This run uses the ASAP7 PDK with modified .lib files. The gates' delay, capacitance and power values were changed, so the results differ from those of the original ASAP7. The other PDK files (.lef, .gds, wire RC) are unchanged.

--- src/rtl/huff_stream_sched.sv ---
// Frame scheduler for the Huffman decoder: slices packed code words MSB-first into
// 1..4 bit chunks, counts decoded symbols and closes the frame on the programmed count.
// Optional statistics counters are built when HUFF_SCHED_STATS_EN is defined.
module huff_stream_sched #(
  parameter int unsigned WORD_W  = 16,
  parameter int unsigned SYM_W   = 12,
  parameter int unsigned HOLDOFF = 2,
  parameter int unsigned TIMEOUT = 15
) (
  input  logic              clk,
  input  logic              reset,
  input  logic              start,
  input  logic              abort,
  input  logic [SYM_W-1:0]  frame_syms,
  input  logic              w_valid,
  input  logic [WORD_W-1:0] w_data,
  input  logic              w_last,
  input  logic [5:0]        w_last_bits,
  output logic              w_ready,
  input  logic              aready,
  output logic              svalid,
  output logic [3:0]        in_data,
  output logic [2:0]        in_len,
  input  logic              tvalid,
  output logic              busy,
  output logic              done,
  output logic [SYM_W-1:0]  sym_count,
  output logic              err_underrun
`ifdef HUFF_SCHED_STATS_EN
  ,
  output logic [15:0]       bits_fed,
  output logic [7:0]        words_fed
`endif
);

  typedef enum logic [2:0] {
    StIdle,
    StFetch,
    StFeed,
    StWait,
    StDrain,
    StDone
  } state_e;

  state_e             state_q, state_d;
  logic [WORD_W-1:0]  hold_q, hold_d;
  logic [5:0]         bits_left_q, bits_left_d;
  logic               last_q, last_d;
  logic [SYM_W-1:0]   frame_syms_q, frame_syms_d;
  logic [SYM_W-1:0]   sym_count_q, sym_count_d;
  logic [7:0]         hold_cnt_q, hold_cnt_d;
  logic [15:0]        to_cnt_q, to_cnt_d;
  logic               w_ready_q, w_ready_d;
  logic               svalid_q, svalid_d;
  logic [3:0]         in_data_q, in_data_d;
  logic [2:0]         in_len_q, in_len_d;
  logic               busy_q, busy_d;
  logic               done_q, done_d;
  logic               err_q, err_d;

  logic               active;
  logic               finish;
  logic [SYM_W-1:0]   sym_inc;
  logic [5:0]         last_bits;
  logic [2:0]         chunk_len;
  logic [3:0]         chunk_top;

`ifdef HUFF_SCHED_STATS_EN
  logic [15:0]        bits_fed_q, bits_fed_d;
  logic [7:0]         words_fed_q, words_fed_d;
  logic [16:0]        bits_sum;
`endif

  // Shared decode of the current word/chunk geometry.
  always_comb begin
    active    = (state_q == StFetch) || (state_q == StFeed) ||
                (state_q == StWait) || (state_q == StDrain);
    sym_inc   = sym_count_q + SYM_W'(1);
    finish    = active && tvalid && (sym_inc == frame_syms_q);
    // Out-of-range final bit counts fall back to a full word.
    last_bits = ((w_last_bits == 6'd0) || (32'(w_last_bits) > WORD_W)) ?
                6'(WORD_W) : w_last_bits;
    chunk_len = (bits_left_q >= 6'd4) ? 3'd4 : bits_left_q[2:0];
    chunk_top = hold_q[WORD_W-1 -: 4];
  end

  // Next-state and registered-output logic.
  always_comb begin
    state_d      = state_q;
    hold_d       = hold_q;
    bits_left_d  = bits_left_q;
    last_d       = last_q;
    frame_syms_d = frame_syms_q;
    sym_count_d  = sym_count_q;
    hold_cnt_d   = hold_cnt_q;
    to_cnt_d     = to_cnt_q;
    svalid_d     = 1'b0;
    in_data_d    = in_data_q;
    in_len_d     = in_len_q;
    busy_d       = busy_q;
    done_d       = 1'b0;
    err_d        = err_q;
`ifdef HUFF_SCHED_STATS_EN
    bits_fed_d   = bits_fed_q;
    words_fed_d  = words_fed_q;
    bits_sum     = {1'b0, bits_fed_q} + 17'(chunk_len);
`endif

    case (state_q)
      StIdle: begin
        if (start && !abort) begin
          frame_syms_d = frame_syms;
          sym_count_d  = '0;
          err_d        = 1'b0;
          busy_d       = 1'b1;
`ifdef HUFF_SCHED_STATS_EN
          bits_fed_d   = '0;
          words_fed_d  = '0;
`endif
          state_d      = (frame_syms == '0) ? StDone : StFetch;
        end
      end
      StFetch: begin
        if (w_valid && w_ready_q) begin
          hold_d      = w_data;
          bits_left_d = w_last ? last_bits : 6'(WORD_W);
          last_d      = w_last;
`ifdef HUFF_SCHED_STATS_EN
          if (words_fed_q != 8'hFF) words_fed_d = words_fed_q + 8'd1;
`endif
          state_d     = StFeed;
        end
      end
      StFeed: begin
        // A chunk is withheld when the frame is closing or being aborted this cycle.
        if (aready && !finish && !abort) begin
          svalid_d    = 1'b1;
          in_len_d    = chunk_len;
          in_data_d   = chunk_top >> (3'd4 - chunk_len);
          hold_d      = hold_q << chunk_len;
          bits_left_d = bits_left_q - {3'b000, chunk_len};
          hold_cnt_d  = '0;
`ifdef HUFF_SCHED_STATS_EN
          bits_fed_d  = bits_sum[16] ? 16'hFFFF : bits_sum[15:0];
`endif
          state_d     = StWait;
        end
      end
      StWait: begin
        if (32'(hold_cnt_q) + 32'd1 >= HOLDOFF) begin
          if (bits_left_q != 6'd0) begin
            state_d = StFeed;
          end else if (!last_q) begin
            state_d = StFetch;
          end else begin
            to_cnt_d = '0;
            state_d  = StDrain;
          end
        end else begin
          hold_cnt_d = hold_cnt_q + 8'd1;
        end
      end
      StDrain: begin
        if (tvalid) begin
          to_cnt_d = '0;
        end else if (32'(to_cnt_q) + 32'd1 >= TIMEOUT) begin
          err_d   = 1'b1;
          state_d = StDone;
        end else begin
          to_cnt_d = to_cnt_q + 16'd1;
        end
      end
      StDone: begin
        done_d  = 1'b1;
        busy_d  = 1'b0;
        state_d = StIdle;
      end
      default: state_d = StIdle;
    endcase

    // Symbol counting overrides the bit-feeding transitions.
    if (active && tvalid) begin
      if (sym_count_q < frame_syms_q) sym_count_d = sym_inc;
      if (finish) state_d = StDone;
    end

    if (abort) begin
      state_d  = StIdle;
      svalid_d = 1'b0;
      busy_d   = 1'b0;
      done_d   = 1'b0;
    end

    w_ready_d = (state_d == StFetch);
  end

  // State and output registers.
  always_ff @(posedge clk or posedge reset) begin
    if (reset) begin
      state_q      <= StIdle;
      hold_q       <= '0;
      bits_left_q  <= '0;
      last_q       <= 1'b0;
      frame_syms_q <= '0;
      sym_count_q  <= '0;
      hold_cnt_q   <= '0;
      to_cnt_q     <= '0;
      w_ready_q    <= 1'b0;
      svalid_q     <= 1'b0;
      in_data_q    <= '0;
      in_len_q     <= '0;
      busy_q       <= 1'b0;
      done_q       <= 1'b0;
      err_q        <= 1'b0;
    end else begin
      state_q      <= state_d;
      hold_q       <= hold_d;
      bits_left_q  <= bits_left_d;
      last_q       <= last_d;
      frame_syms_q <= frame_syms_d;
      sym_count_q  <= sym_count_d;
      hold_cnt_q   <= hold_cnt_d;
      to_cnt_q     <= to_cnt_d;
      w_ready_q    <= w_ready_d;
      svalid_q     <= svalid_d;
      in_data_q    <= in_data_d;
      in_len_q     <= in_len_d;
      busy_q       <= busy_d;
      done_q       <= done_d;
      err_q        <= err_d;
    end
  end

`ifdef HUFF_SCHED_STATS_EN
  // Statistics counters.
  always_ff @(posedge clk or posedge reset) begin
    if (reset) begin
      bits_fed_q  <= '0;
      words_fed_q <= '0;
    end else begin
      bits_fed_q  <= bits_fed_d;
      words_fed_q <= words_fed_d;
    end
  end

  assign bits_fed  = bits_fed_q;
  assign words_fed = words_fed_q;
`endif

  assign w_ready      = w_ready_q;
  assign svalid       = svalid_q;
  assign in_data      = in_data_q;
  assign in_len       = in_len_q;
  assign busy         = busy_q;
  assign done         = done_q;
  assign sym_count    = sym_count_q;
  assign err_underrun = err_q;

endmodule

--- config.mk ---
export PLATFORM = asap7
export DESIGN_NAME = huff_stream_sched
export DESIGN_NICKNAME = d
export VERILOG_FILES = /design/src/rtl/huff_stream_sched.sv
export SDC_FILE = /design/constraint.sdc
export NUM_CORES = 1
export LEC_CHECK = 0
export ABC_AREA = 1
export BC_NLDM_LIB_FILES = /design/modified/asap7sc7p5t_AO_RVT_FF_nldm_211120.lib /design/modified/asap7sc7p5t_INVBUF_RVT_FF_nldm_220122.lib /design/modified/asap7sc7p5t_OA_RVT_FF_nldm_211120.lib /design/modified/asap7sc7p5t_SIMPLE_RVT_FF_nldm_211120.lib /design/modified/asap7sc7p5t_SEQ_RVT_FF_nldm_220123.lib
export BUFFER_PORTS_ARGS = -buffer_cell BUFx4_ASAP7_75t_R
export CAP_MARGIN = 25
export CORE_MARGIN = 1.5
export CORE_UTILIZATION = 67
export CORNER = BC
export CTS_BUF_LIST = BUFx8_ASAP7_75t_R
export DETAILED_ROUTE_END_ITERATION = 10
export PLACE_DENSITY_LB_ADDON = 0.15
export REMOVE_ABC_BUFFERS = 1
export SLEW_MARGIN = 0
export SYNTH_ARGS = -nofsm -noshare
export SYNTH_HDL_FRONTEND = slang
export SYNTH_SLANG_ARGS = --single-unit
--- constraint.sdc ---
# times in ps, capacitances in fF
create_clock -name clk -period 360 [get_ports clk]
set_input_delay 72 -clock clk [delete_from_list [all_inputs] [get_ports clk]]
set_output_delay 72 -clock clk [all_outputs]
set_load 2 [all_outputs]
--- asap7_excerpts/config.mk ---
# Some lines of asap7/config.mk
# The design's config.mk overrides what is set with ?=.
export DONT_USE_CELLS          = *x1p*_ASAP7* *xp*_ASAP7*
export DONT_USE_CELLS          += SDF* ICG*
export MIN_ROUTING_LAYER       ?= M2
export MIN_CLK_ROUTING_LAYER   ?= M4
export MAX_ROUTING_LAYER       ?= M7
--- asap7_excerpts/tech.lef ---
# Some lines of asap7/lef/asap7_tech_1x_201209.lef
LAYER M1
  TYPE ROUTING ;
  DIRECTION VERTICAL ;
  PITCH 0.036 ;
  WIDTH 0.018 ;
END M1
LAYER M2
  TYPE ROUTING ;
  DIRECTION HORIZONTAL ;
  WIDTH 0.018 ;
  PITCH 0.045 0.036 ;
END M2
LAYER M3
  TYPE ROUTING ;
  DIRECTION VERTICAL ;
  PITCH 0.036 ;
  WIDTH 0.018 ;
END M3
LAYER M4
  TYPE ROUTING ;
  DIRECTION HORIZONTAL ;
  PITCH 0.048 ;
  WIDTH 0.024 ;
END M4
LAYER M5
  TYPE ROUTING ;
  DIRECTION VERTICAL ;
  PITCH 0.048 ;
  WIDTH 0.024 ;
END M5
LAYER M6
  TYPE ROUTING ;
  DIRECTION HORIZONTAL ;
  PITCH 0.064 ;
  WIDTH 0.032 ;
END M6
LAYER M7
  TYPE ROUTING ;
  DIRECTION VERTICAL ;
  PITCH 0.064 ;
  WIDTH 0.032 ;
  TYPE ROUTING ;
  DIRECTION VERTICAL ;
END M7
# Some lines of asap7/lef/asap7sc7p5t_28_R_1x_220121a.lef
SITE asap7sc7p5t
  CLASS CORE ;
  SIZE 0.054 BY 0.270 ;
END asap7sc7p5t
--- asap7_excerpts/setRC.tcl ---
# Some lines of asap7/setRC.tcl
# kohm/um and fF/um, for estimates until the routed wires are extracted.
set_layer_rc -layer M2 -resistance 4.62311E-02 -capacitance 1.84542E-01
set_layer_rc -layer M3 -resistance 3.63251E-02 -capacitance 1.53955E-01
set_layer_rc -layer M4 -resistance 2.03083E-02 -capacitance 1.89434E-01
set_layer_rc -layer M5 -resistance 1.93005E-02 -capacitance 1.71593E-01
set_layer_rc -layer M6 -resistance 1.18619E-02 -capacitance 1.76146E-01
set_layer_rc -layer M7 -resistance 1.25311E-02 -capacitance 1.47030E-01
set_wire_rc -signal -resistance 3.23151E-02 -capacitance 1.73323E-01
set_wire_rc -clock -resistance 5.13971E-02 -capacitance 1.44549E-01
--- asap7_excerpts/modified/cells.lib ---
/* Modified .lib (not the original ASAP7 values) */
/* An excerpt, not the whole library; the values are the modified ones that the flow read. It holds,
   for a selection of cell families, the type with the most total area after synthesis of the first
   run. It also covers part of the worst setup path after synthesis of the first run. Delay tables
   are given for some arcs of that path, cut to the rows and columns near its slews and loads.
   Further tables are examples, with their first few index points only. Units and nominal
   conditions, the same in each file, are given once. Everything else is left out. */
/* /design/modified/asap7sc7p5t_AO_RVT_FF_nldm_211120.lib (modified) */
library (asap7sc7p5t_AO_RVT_FF_nldm_211120) {
  delay_model : table_lookup;
  capacitive_load_unit (1,ff);
  leakage_power_unit : "1pW";
  time_unit : "1ps";
  voltage_unit : "1V";
  input_threshold_pct_fall : 50;
  input_threshold_pct_rise : 50;
  nom_voltage : 0.77;
  output_threshold_pct_fall : 50;
  output_threshold_pct_rise : 50;
  slew_lower_threshold_pct_fall : 10;
  slew_lower_threshold_pct_rise : 10;
  slew_upper_threshold_pct_fall : 90;
  slew_upper_threshold_pct_rise : 90;
  lu_table_template (delay_template_7x7_x1) {
    variable_1 : input_net_transition;
    variable_2 : total_output_net_capacitance;
  }
  cell (AO21x1_ASAP7_75t_R) {
    area : 0.08748;
    leakage_power () {
      value : 137.785;
    }
    pin (Y) {
      direction : output;
      function : "(A1 * A2) + (B)";
      timing () {
        related_pin : "A1";
        timing_sense : positive_unate;
        timing_type : combinational;
        cell_rise (delay_template_7x7_x1) {
          index_1 ("5, 10, 20");
          index_2 ("0.72, 1.44, 2.88");
          values ( \
            "9.72135, 11.5147, 14.7269", \
            "10.4135, 12.2098, 15.4178", \
            "11.5596, 13.3888, 16.6308" \
          );
        }
      }
    }
    pin (A1) {
      direction : input;
      capacitance : 0.620008;
      rise_capacitance : 0.620008;
      fall_capacitance : 0.611597;
    }
    pin (A2) {
      direction : input;
      capacitance : 0.634173;
      rise_capacitance : 0.634173;
      fall_capacitance : 0.634001;
    }
    pin (B) {
      direction : input;
      capacitance : 0.634463;
      rise_capacitance : 0.626818;
      fall_capacitance : 0.634463;
    }
  }
}
/* /design/modified/asap7sc7p5t_INVBUF_RVT_FF_nldm_220122.lib (modified) */
library (asap7sc7p5t_INVBUF_RVT_FF_nldm_211120) {
  lu_table_template (delay_template_7x7_x1) {
    variable_1 : input_net_transition;
    variable_2 : total_output_net_capacitance;
  }
  cell (BUFx2_ASAP7_75t_R) {
    area : 0.0729;
    leakage_power () {
      value : 204.4;
    }
    pin (Y) {
      direction : output;
      function : "A";
    }
    pin (A) {
      direction : input;
      capacitance : 0.461634;
      rise_capacitance : 0.461634;
      fall_capacitance : 0.461365;
    }
  }
  cell (BUFx6f_ASAP7_75t_R) {
    area : 0.1458;
    pin (Y) {
      direction : output;
      function : "A";
      timing () {
        related_pin : "A";
        timing_sense : positive_unate;
        timing_type : combinational;
        cell_fall (delay_template_7x7_x1) {
          index_1 ("10, 20");
          index_2 ("5.76, 11.52");
          values ( \
            "10.0393, 11.8892", \
            "12.1167, 13.9327" \
          );
        }
      }
    }
    pin (A) {
      direction : input;
      capacitance : 1.06653;
      rise_capacitance : 1.06653;
      fall_capacitance : 1.0637;
    }
  }
  cell (INVx1_ASAP7_75t_R) {
    area : 0.04374;
    leakage_power () {
      value : 66.8632;
    }
    pin (Y) {
      direction : output;
      function : "!A";
      timing () {
        related_pin : "A";
        timing_sense : negative_unate;
        timing_type : combinational;
        cell_rise (delay_template_7x7_x1) {
          index_1 ("5, 10");
          index_2 ("0.72, 1.44");
          values ( \
            "5.61139, 7.74504", \
            "7.20825, 9.56193" \
          );
        }
      }
    }
    pin (A) {
      direction : input;
      capacitance : 0.64953;
      rise_capacitance : 0.649494;
      fall_capacitance : 0.64953;
    }
  }
}
/* /design/modified/asap7sc7p5t_OA_RVT_FF_nldm_211120.lib (modified) */
library (asap7sc7p5t_OA_RVT_FF_nldm_211120) {
  lu_table_template (delay_template_7x7_x1) {
    variable_1 : input_net_transition;
    variable_2 : total_output_net_capacitance;
  }
  cell (OAI21x1_ASAP7_75t_R) {
    area : 0.11664;
    leakage_power () {
      value : 125.457;
    }
    pin (Y) {
      direction : output;
      function : "(!A1 * !A2) + (!B)";
      timing () {
        related_pin : "A1";
        timing_sense : negative_unate;
        timing_type : combinational;
        cell_rise (delay_template_7x7_x1) {
          index_1 ("5, 10, 20");
          index_2 ("0.72, 1.44, 2.88");
          values ( \
            "6.09928, 7.63203, 10.5976", \
            "7.30362, 8.81232, 11.787", \
            "9.31352, 11.1796, 14.366" \
          );
        }
      }
    }
    pin (A1) {
      direction : input;
      capacitance : 1.14007;
      rise_capacitance : 1.14007;
      fall_capacitance : 1.12693;
    }
    pin (A2) {
      direction : input;
      capacitance : 0.992606;
      rise_capacitance : 0.991401;
      fall_capacitance : 0.992606;
    }
    pin (B) {
      direction : input;
      capacitance : 1.26858;
      rise_capacitance : 1.26801;
      fall_capacitance : 1.26858;
    }
  }
}
/* /design/modified/asap7sc7p5t_SIMPLE_RVT_FF_nldm_211120.lib (modified) */
library (asap7sc7p5t_SIMPLE_RVT_FF_nldm_250407) {
  lu_table_template (delay_template_7x7) {
    variable_1 : input_net_transition;
    variable_2 : total_output_net_capacitance;
  }
  power_lut_template (power_template_7x7) {
    variable_1 : input_transition_time;
    variable_2 : total_output_net_capacitance;
  }
  cell (AND2x2_ASAP7_75t_R) {
    area : 0.08748;
    cell_leakage_power : 147.137;
    leakage_power () {
      value : 147.137;
    }
    pin (Y) {
      direction : output;
      function : "(A * B)";
      timing () {
        related_pin : "A";
        timing_sense : positive_unate;
        timing_type : combinational;
        cell_fall (delay_template_7x7) {
          index_1 ("5, 10");
          index_2 ("1.44, 2.88");
          values ( \
            "9.4649, 10.9089", \
            "10.5535, 11.9975" \
          );
        }
      }
    }
    pin (A) {
      direction : input;
      capacitance : 0.469387;
      rise_capacitance : 0.469387;
      fall_capacitance : 0.460016;
    }
    pin (B) {
      direction : input;
      capacitance : 0.478919;
      rise_capacitance : 0.478195;
      fall_capacitance : 0.478919;
    }
  }
  cell (MAJx2_ASAP7_75t_R) {
    area : 0.13122;
    cell_leakage_power : 262.118;
    leakage_power () {
      value : 262.118;
    }
    pin (Y) {
      direction : output;
      function : "(A * B) + (A * C) + (B * C)";
      timing () {
        related_pin : "A";
        timing_sense : positive_unate;
        timing_type : combinational;
        cell_rise (delay_template_7x7) {
          index_1 ("5, 10, 20");
          index_2 ("1.44, 2.88, 5.76");
          values ( \
            "10.5499, 12.1821, 14.9743", \
            "11.4668, 13.0964, 15.8819", \
            "13.2805, 14.9054, 17.6843" \
          );
        }
      }
    }
    pin (A) {
      direction : input;
      capacitance : 0.607282;
      rise_capacitance : 0.607282;
      fall_capacitance : 0.607;
    }
    pin (B) {
      direction : input;
      capacitance : 1.15064;
      rise_capacitance : 1.14048;
      fall_capacitance : 1.15064;
    }
    pin (C) {
      direction : input;
      capacitance : 0.990895;
      rise_capacitance : 0.988549;
      fall_capacitance : 0.990895;
    }
  }
  cell (NAND2x1_ASAP7_75t_R) {
    area : 0.08748;
    cell_leakage_power : 97.1203;
    leakage_power () {
      value : 97.1203;
    }
    pin (Y) {
      direction : output;
      function : "(!A) + (!B)";
      internal_power () {
        related_pin : "B";
        rise_power (power_template_7x7) {
          index_1 ("5, 10, 20");
          index_2 ("0.72, 1.44");
          values ( \
            "0.419567, 0.458722", \
            "0.38267, 0.416641", \
            "0.369626, 0.389949" \
          );
        }
      }
    }
    pin (A) {
      direction : input;
      capacitance : 0.927923;
      rise_capacitance : 0.927923;
      fall_capacitance : 0.898967;
    }
    pin (B) {
      direction : input;
      capacitance : 0.929273;
      rise_capacitance : 0.927888;
      fall_capacitance : 0.929273;
    }
  }
  cell (NAND2x2_ASAP7_75t_R) {
    area : 0.1458;
    pin (Y) {
      direction : output;
      function : "(!A) + (!B)";
      timing () {
        related_pin : "B";
        timing_sense : negative_unate;
        timing_type : combinational;
        cell_rise (delay_template_7x7) {
          index_1 ("10, 20");
          index_2 ("2.88, 5.76");
          values ( \
            "7.53143, 10.5386", \
            "9.7236, 13.0635" \
          );
        }
      }
    }
    pin (A) {
      direction : input;
      capacitance : 1.80522;
      rise_capacitance : 1.80522;
      fall_capacitance : 1.75112;
    }
    pin (B) {
      direction : input;
      capacitance : 1.91071;
      rise_capacitance : 1.90744;
      fall_capacitance : 1.91071;
    }
  }
  cell (NOR2x1_ASAP7_75t_R) {
    area : 0.08748;
    cell_leakage_power : 66.057;
    leakage_power () {
      value : 66.057;
    }
    pin (Y) {
      direction : output;
      function : "(!A * !B)";
      internal_power () {
        related_pin : "B";
        rise_power (power_template_7x7) {
          index_1 ("5, 10");
          index_2 ("0.72, 1.44, 2.88");
          values ( \
            "1.10728, 1.13287, 1.15345", \
            "1.07883, 1.10005, 1.12801" \
          );
        }
      }
    }
    pin (A) {
      direction : input;
      capacitance : 0.838869;
      rise_capacitance : 0.810618;
      fall_capacitance : 0.838869;
    }
    pin (B) {
      direction : input;
      capacitance : 0.850226;
      rise_capacitance : 0.850226;
      fall_capacitance : 0.848717;
    }
  }
  cell (NOR3x1_ASAP7_75t_R) {
    area : 0.16038;
    pin (Y) {
      direction : output;
      function : "(!A * !B * !C)";
      timing () {
        related_pin : "A";
        timing_sense : negative_unate;
        timing_type : combinational;
        cell_fall (delay_template_7x7) {
          index_1 ("5, 10");
          index_2 ("1.44, 2.88");
          values ( \
            "5.38139, 7.62426", \
            "6.28736, 8.55206" \
          );
        }
      }
    }
    pin (A) {
      direction : input;
      capacitance : 1.10513;
      rise_capacitance : 1.10513;
      fall_capacitance : 1.1015;
    }
    pin (B) {
      direction : input;
      capacitance : 1.0753;
      rise_capacitance : 1.03736;
      fall_capacitance : 1.0753;
    }
    pin (C) {
      direction : input;
      capacitance : 1.04504;
      rise_capacitance : 1.00298;
      fall_capacitance : 1.04504;
    }
  }
  cell (OR2x2_ASAP7_75t_R) {
    area : 0.08748;
    cell_leakage_power : 177.286;
    leakage_power () {
      value : 177.286;
    }
    pin (Y) {
      direction : output;
      function : "(A) + (B)";
      timing () {
        related_pin : "A";
        timing_sense : positive_unate;
        timing_type : combinational;
        cell_rise (delay_template_7x7) {
          index_1 ("5, 10");
          index_2 ("1.44, 2.88, 5.76");
          values ( \
            "10.5699, 12.3129, 15.3854", \
            "11.7249, 13.4633, 16.5415" \
          );
        }
      }
    }
    pin (A) {
      direction : input;
      capacitance : 0.614307;
      rise_capacitance : 0.600817;
      fall_capacitance : 0.614307;
    }
    pin (B) {
      direction : input;
      capacitance : 0.612085;
      rise_capacitance : 0.612085;
      fall_capacitance : 0.611474;
    }
  }
  cell (TIEHIx1_ASAP7_75t_R) {
    area : 0.04374;
    cell_leakage_power : 1.27132;
    leakage_power () {
      value : 1.27132;
    }
    pin (H) {
      direction : output;
      function : "1";
    }
  }
  cell (XOR2x2_ASAP7_75t_R) {
    area : 0.16038;
    cell_leakage_power : 335.944;
    leakage_power () {
      value : 335.944;
    }
    pin (Y) {
      direction : output;
      function : "(A * !B) + (!A * B)";
      timing () {
        related_pin : "A";
        timing_sense : non_unate;
        timing_type : combinational;
        cell_rise (delay_template_7x7) {
          index_1 ("5, 10");
          index_2 ("1.44, 2.88");
          values ( \
            "21.5932, 24.0099", \
            "22.9649, 25.3854" \
          );
        }
      }
    }
    pin (A) {
      direction : input;
      capacitance : 1.00578;
      rise_capacitance : 0.927906;
      fall_capacitance : 1.00578;
    }
    pin (B) {
      direction : input;
      capacitance : 1.09256;
      rise_capacitance : 1.09256;
      fall_capacitance : 1.08595;
    }
  }
}
/* /design/modified/asap7sc7p5t_SEQ_RVT_FF_nldm_220123.lib (modified) */
library (asap7sc7p5t_SEQ_RVT_FF_nldm_220123) {
  lu_table_template (delay_template_7x7) {
    variable_1 : input_net_transition;
    variable_2 : total_output_net_capacitance;
  }
  power_lut_template (passive_power_template_7x1) {
    variable_1 : input_transition_time;
  }
  cell (DFFASRHQNx1_ASAP7_75t_R) {
    area : 0.37908;
    leakage_power () {
      value : 251.686;
    }
    pin (QN) {
      direction : output;
      function : "IQN";
      timing () {
        related_pin : "CLK";
        timing_sense : non_unate;
        timing_type : rising_edge;
        cell_rise (delay_template_7x7) {
          index_1 ("5, 10, 20");
          index_2 ("0.72, 1.44, 2.88");
          values ( \
            "23.6441, 25.9045, 29.6355", \
            "24.6138, 26.8806, 30.6134", \
            "26.3468, 28.6139, 32.3463" \
          );
        }
      }
    }
    pin (CLK) {
      direction : input;
      capacitance : 0.538373;
      rise_capacitance : 0.538373;
      fall_capacitance : 0.538165;
      internal_power () {
        when : "(!D * !RESETN * !SETN * !QN)";
        rise_power (passive_power_template_7x1) {
          index_1 ("5, 10, 20");
          values ( \
            "0.42147, 0.415372, 0.409465" \
          );
        }
      }
    }
    pin (D) {
      direction : input;
      capacitance : 0.667069;
      rise_capacitance : 0.667069;
      fall_capacitance : 0.663947;
    }
    pin (RESETN) {
      direction : input;
      capacitance : 0.859113;
      rise_capacitance : 0.859113;
      fall_capacitance : 0.856324;
    }
    pin (SETN) {
      direction : input;
      capacitance : 1.24597;
      rise_capacitance : 1.24346;
      fall_capacitance : 1.24597;
    }
    ff (IQN,IQNN) {
      clear : "!SETN";
      clocked_on : "CLK";
      next_state : "!D";
      preset : "!RESETN";
    }
  }
}
Results with the modified .lib:
== Word level (Yosys, flattened, before mapping) ==
Cells that the tools add are included.

* Register bits: 86
* Input port bits: 42
* Output and inout bits: 24

* Add/sub/neg operators: 7
* Order comparisons: 5
* Equality and inequality tests: 18
* Shifts and indexed selects: 2
* Mux-type cells: 47
* Reductions and logical operators: 29

{| class="wikitable"
|+ Operators with widths
! cell !! number
|-
| two-way mux 16 bit || 7
|-
| case mux 16 bit (2 select lines) || 2
|-
| two-way mux 12 bit || 4
|-
| two-way mux 3 bit || 13
|-
| two-way mux 6 bit || 4
|-
| adder 16 x 1 -> 17 bit, second input constant || 1
|-
| >= comparator 17 x 4 -> 1 bit, second input constant || 1
|-
| adder 16 x 1 -> 16 bit, second input constant || 1
|-
| two-way mux 8 bit || 2
|-
| case mux 8 bit (2 select lines) || 1
|-
| left shift 16 x 3 -> 16 bit || 1
|-
| case mux 3 bit (5 select lines) || 1
|-
| adder 12 x 1 -> 12 bit, second input constant || 1
|-
| equality test 12 bit || 1
|-
| zero test 12 bit || 1
|-
| < comparator 12 bit || 1
|-
| case mux 6 bit (2 select lines) || 1
|-
| two-way mux 1 bit || 10
|-
| inequality test 2 bit, second input constant || 5
|-
| adder 8 x 1 -> 9 bit, second input constant || 1
|-
| >= comparator 9 x 2 -> 1 bit, second input constant || 1
|-
| adder 8 x 1 -> 8 bit, second input constant || 1
|-
| inequality test 2 x 1 -> 1 bit, second input constant || 4
|-
| AND reduction 2 bit || 4
|-
| 21 further kinds || 39
|}

== Depth between registers and ports, before layout ==
Gate-level depths: netlist of the first run.

* Depth in word-level cells: 15
* Depth in mapped cells: 16
* Mapped depth without buffers: 15

== Least setup slack after synthesis of the first run ==
No wires, ideal clock.

* Path type: input port to flip-flop
* Start: input port tvalid
* End: register hold_q[14]
* Arrival time: 159.7 ps
* Data required time: 350.7 ps
* Path slack: 191.0 ps
* Cell stages on the path: 13
* Cell sequence: INVx1 > NOR2x1 > AND2x2 > NAND2x1 > NOR3x1 > NAND2x2 > NOR3x2 > NOR2x2 > NOR2x2 > BUFx6f > NOR2x2 > NOR2x1 > NOR2x1

* Longest elaborated chain between the ends: 7

{| class="wikitable"
|+ Ends and longest elaborated chain
! element !! RTL line !! source
|-
| from (decl) || 24 || <nowiki>input logic tvalid,</nowiki>
|-
| logical AND 1 bit (2 in series) || 79 || <nowiki>finish = active && tvalid && (sym_inc == frame_syms_q);</nowiki>
|-
| zero test 1 bit || 136 || <nowiki>if (aready && !finish && !abort) begin</nowiki>
|-
| logical AND 1 bit (2 in series) || 136 ||
|-
| inequality test 2 x 1 -> 1 bit (no line) || n/a ||
|-
| AND reduction 3 bit (no line) || n/a ||
|-
| to (signal assigned) || 217 || <nowiki>hold_q <= hold_d;</nowiki>
|-
| to (decl) || 46 || <nowiki>logic [WORD_W-1:0] hold_q, hold_d;</nowiki>
|}

Every way passes these cells.
A chain may end at the register's enable or synchronous reset.

== Worst setup path in the final report of the first run ==
* Start: register sym_count_q[0], in the netlist sym_count[0]
* End: register hold_q[3]

* Longest elaborated chain between the ends: 8

{| class="wikitable"
|+ Ends and longest elaborated chain
! element !! RTL line !! source
|-
| from (decl) || 50 || <nowiki>logic [SYM_W-1:0] sym_count_q, sym_count_d;</nowiki>
|-
| from (signal assigned) || 221 || <nowiki>sym_count_q <= sym_count_d;</nowiki>
|-
| adder 12 x 1 -> 12 bit || 78 || <nowiki>sym_inc = sym_count_q + SYM_W'(1);</nowiki>
|-
| equality test 12 bit || 79 ||
|-
| logical AND 1 bit || 79 ||
|-
| zero test 1 bit || 136 ||
|-
| logical AND 1 bit (2 in series) || 136 ||
|-
| inequality test 2 x 1 -> 1 bit (no line) || n/a ||
|-
| AND reduction 3 bit (no line) || n/a ||
|}

Every way passes these cells.

== Use of the excerpt's cells after synthesis of the first run ==
{| class="wikitable"
|+ Cells by type
! library cell !! number !! area (um^2)
|-
| DFFASRHQNx1 || 86 || 32.601
|-
| NOR2x1 || 240 || 20.995
|-
| NAND2x1 || 87 || 7.611
|-
| OAI21x1 || 46 || 5.365
|-
| AO21x1 || 61 || 5.336
|-
| INVx1 || 97 || 4.243
|-
| NOR3x1 || 22 || 3.528
|-
| AND2x2 || 31 || 2.712
|-
| XOR2x2 || 14 || 2.245
|-
| BUFx2 || 21 || 1.531
|-
| OR2x2 || 9 || 0.787
|-
| NAND2x2 || 5 || 0.729
|-
| MAJx2 || 3 || 0.394
|-
| BUFx6f || 2 || 0.292
|-
| TIEHIx1 || 1 || 0.044
|-
| types not in the excerpt (19) || 115 || 13.793
|-
| total || 840 || 102.206
|}

== Slew, load and delay along the worst setup path after synthesis of the first run ==
No wires, ideal clock.

* Path type: input port to flip-flop
* Arrival at the input port: 72.0 ps

{| class="wikitable"
|+ Arc by arc
! library cell !! arc !! transitions !! input transition (ps) !! output load (fF) !! arc delay (ps) !! arrival at the output (ps)
|-
| INVx1 || A to Y || fall to rise || 0.0 || 1.35 || 5.7 || 77.7
|-
| NOR2x1 || A to Y || rise to fall || 9.6 || 1.39 || 6.3 || 84.0
|-
| AND2x2 || A to Y || fall to fall || 7.4 || 1.36 || 9.9 || 93.9
|-
| NAND2x1 || A to Y || fall to rise || 4.5 || 1.11 || 6.5 || 100.4
|-
| NOR3x1 || A to Y || rise to fall || 8.7 || 1.91 || 6.8 || 107.2
|-
| NAND2x2 || B to Y || fall to rise || 11.4 || 3.08 || 8.1 || 115.3
|-
| NOR3x2 || A to Y || rise to fall || 11.2 || 4.13 || 7.7 || 122.9
|-
| NOR2x2 || B to Y || fall to rise || 12.2 || 2.82 || 6.3 || 129.2
|-
| NOR2x2 || B to Y || rise to fall || 8.3 || 3.24 || 5.7 || 135.0
|-
| BUFx6f || A to Y || fall to fall || 10.2 || 9.14 || 11.2 || 146.1
|-
| NOR2x2 || B to Y || fall to rise || 7.5 || 2.69 || 5.4 || 151.5
|-
| NOR2x1 || B to Y || rise to fall || 7.4 || 0.85 || 4.3 || 155.8
|-
| NOR2x1 || B to Y || fall to rise || 6.4 || 0.67 || 3.9 || 159.7
|}

* Arrival time: 159.7 ps
* Data required time: 350.7 ps
* Path slack: 191.0 ps

Results with the modified .lib:
==> results of run 1 <==
-- worst max-delay path by stage --
stage / endpoint / slack, ps / cells past startpoint
2_1_floorplan: bits_left_q[0]$_DFFE_PP0P_ / 94 / 1
3_3_place_gp: hold_q[3]$_DFFE_PP0P_ / 123 / 12
3_5_place_dp: hold_q[3]$_DFFE_PP0P_ / 119 / 12
4_1_cts: hold_q[3]$_DFFE_PP0P_ / 129 / 10
5_1_grt: hold_q[13]$_DFFE_PP0P_ / 116 / 13
6_report: hold_q[3]$_DFFE_PP0P_ / 123 / 10
-- power by group through the flow --
stage	Combinational, W	Sequential [W]	Clock (W)
after global placement	0.000494	0.000486	0
after detailed placement	0.000501	0.000487	0
after CTS	0.000503	0.000481	0.000300
after global routing	0.000524	0.000485	0.000310
final	0.000504	0.000481	0.000298
after floorplan	0.000432	0.000481	0
-- metrics by stage --
stage / worst slack [ps] / util / hold slack (ps) / instance area (um^2) / cells
final: 123 / 0.773 / 24.7 / 116 / 1065
after global routing: 116 / 0.773 / 25.1 / 116 / 1065
after CTS: 129 / 0.773 / 24.6 / 116 / 1065
after detailed placement: 119 / 0.753 / 24.4 / 113 / 1049
after global placement: 123 / 0.753 / 23.3 / 113 / 1049
after floorplan: 93.5 / - / 22.1 / 103 / 891
-- Yosys cell counts --
| library cell | count | area (um^2) |
|---|---|---|
| NAND2x2_ASAP7_75t_R | 5 | 0.729 |
| OA21x2_ASAP7_75t_R | 7 | 0.714 |
| OAI21x1_ASAP7_75t_R | 46 | 5.37 |
| BUFx2_ASAP7_75t_R | 21 | 1.53 |
| INVx1_ASAP7_75t_R | 97 | 4.24 |
| OAI22x1_ASAP7_75t_R | 2 | 0.292 |
| OR3x1_ASAP7_75t_R | 1 | 0.0875 |
| AO22x1_ASAP7_75t_R | 1 | 0.131 |
| TIEHIx1_ASAP7_75t_R | 1 | 0.0437 |
| AO221x1_ASAP7_75t_R | 1 | 0.146 |
| AOI22x1_ASAP7_75t_R | 1 | 0.146 |
| NOR3x1_ASAP7_75t_R | 22 | 3.53 |
| MAJx2_ASAP7_75t_R | 3 | 0.394 |
| AND4x1_ASAP7_75t_R | 1 | 0.102 |
| INVx2_ASAP7_75t_R | 6 | 0.350 |
| AOI21x1_ASAP7_75t_R | 15 | 1.75 |
| OA211x2_ASAP7_75t_R | 4 | 0.467 |
| AND2x2_ASAP7_75t_R | 31 | 2.71 |
| AOI211x1_ASAP7_75t_R | 2 | 0.350 |
| XNOR2x2_ASAP7_75t_R | 7 | 1.12 |
| AO21x1_ASAP7_75t_R | 61 | 5.34 |
| BUFx6f_ASAP7_75t_R | 2 | 0.292 |
| XOR2x2_ASAP7_75t_R | 14 | 2.25 |
| NAND3x1_ASAP7_75t_R | 19 | 3.05 |
| NOR3x2_ASAP7_75t_R | 2 | 0.583 |
| BUFx4f_ASAP7_75t_R | 1 | 0.117 |
| OR4x1_ASAP7_75t_R | 7 | 0.714 |
| AND3x1_ASAP7_75t_R | 22 | 1.92 |
| NAND2x1_ASAP7_75t_R | 87 | 7.61 |
| OR2x2_ASAP7_75t_R | 9 | 0.787 |
| NOR2x2_ASAP7_75t_R | 6 | 0.875 |
| BUFx3_ASAP7_75t_R | 10 | 0.875 |
| DFFASRHQNx1_ASAP7_75t_R | 86 | 32.6 |
| NOR2x1_ASAP7_75t_R | 240 | 21.0 |
-- layout make-up --
type	count	area [um^2]	area share
repair buffers	68	6.95	0.0601
tie cells	86	3.76	0.0325
inverters	103	4.61	0.0398
clock buffers	9	1.57	0.0136
clock inverters	7	1.36	0.0117
flip-flops and latches	86	32.6	0.282
multi-input cells	616	62.2	0.538
well taps	90	2.62	0.0227
-- critical path, delay by kind of cell, from the launching register on --
family	cells	cell delay (ps)
XOR/XNOR	1	23
AND/OR/NAND/NOR	9	146
flip-flops	1	35
-- registers in the layout, summed over array words and instances (netlist names), 4 cells and up --
signal	cells
sym_count	12
frame_syms_q	12
hold_q	16
in_data	4
to_cnt_q	16
hold_cnt_q	8
bits_left_q	6
-- cell families (layout without fill, tap and decap cells) --
logic type               after synthesis  in the layout  share of synthesized area
AND/OR/NAND/NOR                      452            452                      0.428
AO/OA/AOI/OAI                        140            140                      0.144
buffers and inverters                137            187                     0.0725
flip-flops                            86             86                      0.319
XOR/XNOR                              21             21                     0.0330
adder cells (fa/ha/maj)                3              3                    0.00385
other                                  1             86                   0.000428
-- per-layer routing --
layer / global-route usage / vias to the layer above / part of all wire
M1: - / 2794 / -
M2: 0.224 / 3859 / 0.35
M3: 0.210 / 428 / 0.52
M4: 0.0243 / 52 / 0.11
M5: 0.0234 / 0 / 0.022
M6: 0 / 0 / 0
M7: 0 / - / 0
==> metrics.txt, run 1 <==
# TYPE chip_impl_metric gauge
chip_impl_info{name="worstReg2RegEnd",value="hold_q[3]$_DFFE_PP0P_"} 1
chip_impl_metric{name="h-tree-depth",unit=""} 3
chip_impl_metric{name="drive_above_1_share",unit=""} 0.184
chip_impl_metric{name="drt_drc_violations_left",unit=""} 0
chip_impl_metric{name="starting_density_of_the_core",unit=""} 0.683
chip_impl_metric{name="tightestPinTransition",unit="ps"} 126
chip_impl_metric{name="ios",unit=""} 66
chip_impl_metric{name="fin_setup_tns",unit="ps"} 0
chip_impl_metric{name="worst-endpoint-arrival",unit="ps"} 256
chip_impl_metric{name="core",unit="um^2"} 150
chip_impl_metric{name="synth.cell_area",unit="um^2"} 102
chip_impl_metric{name="clk_pin_slew",unit="ps"} 11
chip_impl_metric{name="grt_remaining_overflow",unit=""} 0
chip_impl_info{name="hp_class",value="flip-flop to flip-flop"} 1
chip_impl_metric{name="antenna_cells_inserted",unit=""} 0
chip_impl_metric{name="p_switching",unit="W"} 0.000444
chip_impl_metric{name="insertion_delay",unit="ps"} 28
chip_impl_metric{name="drt_pass1_iterations",unit=""} 4
chip_impl_metric{name="total_clock_buffers_created_by_cts",unit=""} 9
chip_impl_metric{name="num-fill-cells",unit=""} 780
chip_impl_info{name="layout_common_cells",value="NOR2x1_ASAP7_75t_R (240), INVx1_ASAP7_75t_R (96), NAND2x1_ASAP7_75t_R (87)"} 1
chip_impl_metric{name="power.share.combinational",unit=""} 0.393
chip_impl_metric{name="fp.dieH",unit="um"} 15.4
chip_impl_metric{name="cts_setup_buffers",unit=""} 0
chip_impl_metric{name="std_cell_rows",unit=""} 45
chip_impl_metric{name="period_minus_slack",unit="ps"} 237
chip_impl_metric{name="floorplan.die.width",unit="um"} 15.4
chip_impl_metric{name="area_growth",unit="%"} 13.1
chip_impl_info{name="critPathLaunch",value="sym_count[0]$_DFF_PP0_"} 1
chip_impl_metric{name="numClockSinks",unit=""} 86
chip_impl_metric{name="worst_clock_skew",unit="ps"} 2.64
chip_impl_info{name="outcome",value="complete, no violations"} 1
chip_impl_metric{name="drv.max_cap_violation_count",unit=""} 0
chip_impl_info{name="rsz_0062_raised_after_global_routing",value="false"} 1
chip_impl_metric{name="synthesis.area_per_instance",unit="um^2"} 0.122
chip_impl_metric{name="cts_buffer_depth",unit=""} 2
chip_impl_metric{name="power.share.sequential",unit=""} 0.375
chip_impl_metric{name="p_int",unit="W"} 0.000838
chip_impl_metric{name="nets",unit=""} 1012
chip_impl_metric{name="synth-seq-area-share",unit=""} 0.319
chip_impl_metric{name="routed-via-count",unit=""} 7133
chip_impl_metric{name="routed_wirelength",unit="um"} 1870
chip_impl_metric{name="largest_fanout_on_the_critical_path",unit=""} 40
chip_impl_metric{name="count_of_antenna_violating_nets_left_after_detailed_routing",unit=""} 0
chip_impl_metric{name="ys_warn_count",unit=""} 1
chip_impl_metric{name="route.m4.wl",unit="um"} 199
chip_impl_info{name="critical_path.reg2reg.startpoint",value="sym_count[0]$_DFF_PP0_"} 1
chip_impl_info{name="layout_commonest_cell",value="NOR2x1_ASAP7_75t_R"} 1
chip_impl_info{name="cts.root.buffer_cell",value="BUFx8_ASAP7_75t_R"} 1
chip_impl_metric{name="cts.hold.buffers_added",unit=""} 0
chip_impl_metric{name="worst_ir_drop_vdd",unit="mV"} 3.18
chip_impl_info{name="timing.setup.critical_path_class",value="flip-flop to flip-flop"} 1
chip_impl_info{name="cts_tree",value="built"} 1
chip_impl_metric{name="iter_0_drt_violations",unit=""} 133
chip_impl_metric{name="worst_hold_path_cell_count",unit=""} 1
chip_impl_info{name="min-delay-start",value="hold_cnt_q[7]$_DFFE_PP0P_"} 1
chip_impl_metric{name="first_global_vias",unit=""} 6620
chip_impl_metric{name="floorplan.die_area",unit="um^2"} 236
chip_impl_metric{name="vias_per_cell",unit=""} 6.70
chip_impl_metric{name="detailroute.wirelength.m3",unit="um"} 964
chip_impl_metric{name="critical_path_required",unit="ps"} 379
chip_impl_metric{name="slew_headroom",unit=""} 0.608
chip_impl_info{name="startpoint_types",value="flip-flop"} 1
chip_impl_metric{name="groute.usage.overall",unit=""} 0.0994
chip_impl_info{name="timing.hold.worst_endpoint",value="hold_cnt_q[7]$_DFFE_PP0P_"} 1
chip_impl_metric{name="drv_slew",unit=""} 0
chip_impl_metric{name="grt_start_max_net_pins",unit=""} 66
chip_impl_metric{name="timing.final.crit_share",unit=""} 0.659
chip_impl_metric{name="hpwlAfterDp",unit="um"} 1430
chip_impl_metric{name="post_drt_wl_per_cell",unit="um"} 1.75
chip_impl_info{name="endpoint_kind",value="flip-flop"} 1
chip_impl_info{name="cp_common_cell",value="NOR2x2_ASAP7_75t_R"} 1
chip_impl_metric{name="rrSetupSlack",unit="ps"} 123
chip_impl_metric{name="clock_power_share",unit=""} 0.232
chip_impl_metric{name="hold_viol_final",unit=""} 0
chip_impl_metric{name="gp_congestion",unit=""} 0.562
chip_impl_metric{name="synth_seq_cells",unit=""} 86
chip_impl_metric{name="post_cts_resized",unit=""} 0
chip_impl_metric{name="synth.lib_cells_used.distinct",unit=""} 34
chip_impl_metric{name="total_of_endpoints_with_negative_setup_slack_in_the_final_report",unit=""} 0
chip_impl_metric{name="switching_share_of_total_power",unit=""} 0.347
chip_impl_metric{name="reg2regPathDepth",unit=""} 10
chip_impl_metric{name="syn-instance-count",unit=""} 840
chip_impl_metric{name="p_leak",unit="nW"} 97.8
chip_impl_metric{name="power_density_of_the_placed_cells",unit="nW/um^2"} 11100
chip_impl_info{name="critical_path.cell_chain",value="NOR2x2, NAND2x2, NOR3x2, XOR2x2, NAND2x2, NOR3x2, NOR2x2, NOR2x2, AND2x2, NOR2x1"} 1
chip_impl_metric{name="number_of_i_o_port_buffers",unit=""} 65
chip_impl_metric{name="max_freq",unit="MHz"} 4210
chip_impl_info{name="worst_path_max_delay_cell",value="DFFASRHQNx1_ASAP7_75t_R"} 1
chip_impl_metric{name="worst_path_largest_cell_delay",unit="ps"} 35
chip_impl_metric{name="total_power",unit="W"} 0.00128
chip_impl_metric{name="grt_pass1_wl",unit="um"} 3060
chip_impl_metric{name="m2Wirelength",unit="um"} 661
No activity file was read; power rests on OpenSTA's default activity.
==> inputs of run 2 (changes only) <==
- ABC_AREA: 1 -> 0
- CORE_UTILIZATION: 67 -> 55
- clock period: 360 -> 205 ps (I/O delays scaled with it)
Results with the modified .lib:
==> run 2 against run 1 <==
Effect of this change:
- design area fell by 14%
- clock skew rose by 0.50 ps
- register-to-register slack got worse by 120 ps
- fmax rose by 17%
- worst hold slack got worse by 0.80 ps
- clock power rose by 61%
- die area fell by 1.9%
- sequential power rose by 130%
- synthesized cell count fell by 29%
- flip-flop and latch count did not move
- largest cell class unchanged
==> metrics.txt, run 2 <==
# TYPE chip_impl_metric gauge
chip_impl_info{name="outcome",value="complete, no violations"} 1
chip_impl_metric{name="floorplan.die_area",unit="um^2"} 231
chip_impl_info{name="synthMostInstantiatedCell",value="DFFASRHQNx1_ASAP7_75t_R"} 1
chip_impl_metric{name="yosys.area_share.simple",unit=""} 0.224
chip_impl_metric{name="total_of_endpoints_with_negative_setup_slack_in_the_final_report",unit=""} 0
chip_impl_metric{name="fp.dieH",unit="um"} 15.2
chip_impl_metric{name="core",unit="um^2"} 144
chip_impl_metric{name="worst-endpoint-arrival",unit="ps"} 221
chip_impl_metric{name="worst_ir_drop_vdd",unit="mV"} 7.16
chip_impl_metric{name="insertion_delay",unit="ps"} 28
chip_impl_info{name="layout_common_cells",value="DFFASRHQNx1_ASAP7_75t_R (86), TIEHIx1_ASAP7_75t_R (86), INVx1_ASAP7_75t_R (69)"} 1
chip_impl_metric{name="synth_compound_gate_area_share",unit=""} 0.255
chip_impl_metric{name="drv_slew",unit=""} 0
chip_impl_metric{name="cts.hold.buffers_added",unit=""} 0
chip_impl_metric{name="final_cell_area",unit="um^2"} 99.3
chip_impl_info{name="endpoint_kind",value="flip-flop"} 1
chip_impl_metric{name="iter_0_drt_violations",unit=""} 228
chip_impl_info{name="synth_top_flop_cell",value="DFFASRHQNx1_ASAP7_75t_R"} 1
chip_impl_info{name="synth_comb_area_leader",value="compound AO/OA/AOI/OAI gates"} 1
chip_impl_metric{name="synthesis.area_per_instance",unit="um^2"} 0.138
chip_impl_metric{name="hpwlAfterDp",unit="um"} 1380
chip_impl_info{name="synth_top_cells_by_count",value="DFFASRHQNx1_ASAP7_75t_R (86), INVx1_ASAP7_75t_R (69), NOR2x1_ASAP7_75t_R (42), AO21x1_ASAP7_75t_R (38), OA21x2_ASAP7_75t_R (38)"} 1
chip_impl_metric{name="starting_density_of_the_core",unit=""} 0.567
chip_impl_metric{name="stdcell_count",unit=""} 865
chip_impl_metric{name="synth.lib_cells_used.distinct",unit=""} 40
chip_impl_metric{name="synth_seq_cells",unit=""} 86
chip_impl_info{name="timing.setup.critical_path_class",value="flip-flop to flip-flop"} 1
chip_impl_metric{name="std_cell_rows",unit=""} 44
chip_impl_metric{name="first_global_vias",unit=""} 5794
chip_impl_metric{name="synth.cell_area",unit="um^2"} 81.9
chip_impl_metric{name="worst_slack",unit="ps"} 1.31
chip_impl_metric{name="ios",unit=""} 66
chip_impl_metric{name="gp_congestion",unit=""} 0.550
chip_impl_metric{name="synthAdderAreaFrac",unit=""} 0
chip_impl_metric{name="seq_area",unit="um^2"} 32.6
chip_impl_info{name="largest_registers_in_the_final_layout",value="hold_q (16), to_cnt_q (16)"} 1
chip_impl_metric{name="place_ws",unit="ps"} -0.847
chip_impl_metric{name="tightestPinTransition",unit="ps"} 77.5
chip_impl_metric{name="worst_clock_skew",unit="ps"} 3.15
chip_impl_info{name="cts.root.buffer_cell",value="BUFx8_ASAP7_75t_R"} 1
chip_impl_metric{name="postPlaceCellArea",unit="um^2"} 96.2
chip_impl_info{name="cts_tree",value="built"} 1
chip_impl_metric{name="postLayoutCoreUtil",unit=""} 0.688
chip_impl_metric{name="cts_buffer_depth",unit=""} 2
chip_impl_info{name="highest_metal_used",value="M5"} 1
chip_impl_metric{name="m2Wirelength",unit="um"} 668
chip_impl_metric{name="vias_per_cell",unit=""} 7.43
chip_impl_metric{name="max_freq",unit="MHz"} 4910
chip_impl_metric{name="routed-via-count",unit=""} 6428
chip_impl_metric{name="post-place-cells",unit=""} 844
chip_impl_metric{name="timing.final.crit_share",unit=""} 0.994
chip_impl_metric{name="routed_wirelength",unit="um"} 1800
chip_impl_metric{name="period_minus_slack",unit="ps"} 204
chip_impl_metric{name="h-tree-depth",unit=""} 3
chip_impl_metric{name="rrSetupSlack",unit="ps"} 1
chip_impl_metric{name="drt_pass1_iterations",unit=""} 4
chip_impl_metric{name="numClockSinks",unit=""} 86
chip_impl_metric{name="yosys.area.top_type_share",unit=""} 0.398
chip_impl_metric{name="drv.max_cap_violation_count",unit=""} 0
chip_impl_metric{name="power_density_of_the_placed_cells",unit="nW/um^2"} 28600
chip_impl_metric{name="fin_setup_tns",unit="ps"} 0
chip_impl_metric{name="detailroute.wirelength.m3",unit="um"} 850
chip_impl_info{name="synthDominantAreaCellType",value="DFFASRHQNx1_ASAP7_75t_R"} 1
chip_impl_metric{name="combined_area_of_the_multi_input_logic_cells",unit="um^2"} 43.1
chip_impl_metric{name="p_leak",unit="nW"} 98.5
chip_impl_metric{name="antenna_cells_inserted",unit=""} 0
chip_impl_metric{name="nets",unit=""} 814
chip_impl_metric{name="slew_headroom",unit=""} 0.758
chip_impl_metric{name="syn-instance-count",unit=""} 595
chip_impl_metric{name="clk_pin_slew",unit="ps"} 11
chip_impl_metric{name="total_clock_buffers_created_by_cts",unit=""} 9
chip_impl_metric{name="critical_path_required",unit="ps"} 222
chip_impl_metric{name="post_drt_wl_per_cell",unit="um"} 2.08
chip_impl_info{name="hp_class",value="flip-flop to flip-flop"} 1
chip_impl_metric{name="drive_above_1_share",unit=""} 0.342
chip_impl_info{name="rsz_0062_raised_after_global_routing",value="true"} 1
chip_impl_metric{name="groute.usage.overall",unit=""} 0.0944
chip_impl_metric{name="grt_pass1_wl",unit="um"} 2830
chip_impl_metric{name="grt_start_max_net_pins",unit=""} 23
chip_impl_info{name="startpoint_types",value="flip-flop"} 1
chip_impl_metric{name="drt_drc_violations_left",unit=""} 0
chip_impl_metric{name="area_growth",unit="%"} 21.3
chip_impl_metric{name="ys_warn_count",unit=""} 1
chip_impl_metric{name="num-fill-cells",unit=""} 783
chip_impl_metric{name="grt_remaining_overflow",unit=""} 0
chip_impl_metric{name="count_of_antenna_violating_nets_left_after_detailed_routing",unit=""} 0
chip_impl_metric{name="synth-seq-area-share",unit=""} 0.398
chip_impl_metric{name="number_of_i_o_port_buffers",unit=""} 65
chip_impl_info{name="yosys-top-cells-area",value="DFFASRHQNx1_ASAP7_75t_R (40%), OA21x2_ASAP7_75t_R (4.7%), NOR2x1_ASAP7_75t_R (4.5%)"} 1
chip_impl_metric{name="largest_fanout_on_the_critical_path",unit=""} 5
chip_impl_metric{name="hold_viol_final",unit=""} 0
chip_impl_metric{name="floorplan.die.width",unit="um"} 15.2
chip_impl_metric{name="synth_async_sr_flop_share",unit=""} 1.00
chip_impl_metric{name="route.m4.wl",unit="um"} 209
chip_impl_metric{name="post_synthesis_share_of_cell_area_spent_on_xor_and_xnor_gates",unit=""} 0.0434
[run 2: cell count changes in the layout (fill, tap and decap cells not counted), sizes merged, moves of 18 or more]
| cell | change |
|---|---|
| AO21 | -20 |
| AO221 | +19 |
| BUF | +49 |
| INV | -29 |
| NAND2 | -57 |
| NAND3 | -18 |
| NOR2 | -204 |
| NOR3 | -21 |
| OA21 | +32 |
| OAI21 | -28 |
[run 2: power breakdown]
part | switching [W] | internal [W] | total [W]
sequential | 0.000172 | 0.000955 | 0.00113
clock | 0.000241 | 0.000240 | 0.000481
combinational | 0.000472 | 0.000758 | 0.00123
total | 0.000885 | 0.00195 | 0.00284
[run 2: worst paths after layout]
path,start,end,depth (start not counted)
min in group asynchronous,reset,to_cnt_q[8]$_DFFE_PP0P_,2
setup / recovery,sym_count[4]$_DFF_PP0_,hold_q[11]$_DFFE_PP0P_,11
hold reg to reg,hold_cnt_q[5]$_DFFE_PP0P_,hold_cnt_q[5]$_DFFE_PP0P_,1
setup reg to reg,sym_count[4]$_DFF_PP0_,hold_q[11]$_DFFE_PP0P_,11
max in group asynchronous,reset,hold_cnt_q[7]$_DFFE_PP0P_,3
hold / removal,hold_cnt_q[5]$_DFFE_PP0P_,hold_cnt_q[5]$_DFFE_PP0P_,1
[run 2: timing repair]
action | in CTS | in global routing
endpoints found under the hold margin | 0 | 0
setup endpoints to repair | 7 | 21
gates resized for setup | 2 | 6
cloned | 1 | 0
setup buffers | 1 | 3
pin swaps | 1 | 7
[run 2: through the flow]
stage / total power, W / hold slack (ps)
global placement: 0.00234 / 23.5
detailed placement: 0.00235 / 23.7
global route: 0.00291 / 24.5
CTS: 0.00283 / 23.9
floorplan: 0.00209 / 22.3
finish: 0.00284 / 23.9
[run 2: kinds of logic (layout without fill, tap and decap cells)]
logic type,after synthesis,in the layout
and+or+nand+nor,199,199
xor gates and xnor gates,22,22
DFF,86,86
AOI/OAI and AO/OA,178,179
buffers and inverters,109,205
other,1,86
[run 2: layout make-up]
cell class              instances  area share
multi-input cells             400       0.434
flip-flops and latches         86       0.328
repair buffers                117       0.117
tie cells                      86      0.0379
inverters                      72      0.0336
well taps                      88      0.0258
clock buffers                   9      0.0159
clock inverters                 7     0.00734
[run 2: worst max-delay path, stage by stage, from the launching register on]
cell	delay, ps
DFFASRHQNx1_ASAP7_75t_R	27
OR5x1_ASAP7_75t_R	33
BUFx6f_ASAP7_75t_R	12
OAI21x1_ASAP7_75t_R	6
OA211x2_ASAP7_75t_R	16
AOI211x1_ASAP7_75t_R	8
AO21x1_ASAP7_75t_R	17
AO31x2_ASAP7_75t_R	15
OA21x2_ASAP7_75t_R	19
BUFx3_ASAP7_75t_R	11
AO221x1_ASAP7_75t_R	19
OAI21x1_ASAP7_75t_R	5
[run 2: metal layers]
metal	global-route usage	vias up
M1	-	2351
M2	0.224	3486
M3	0.181	530
M4	0.0265	61
M5	0.0310	0
M6	0	0
M7	0	-
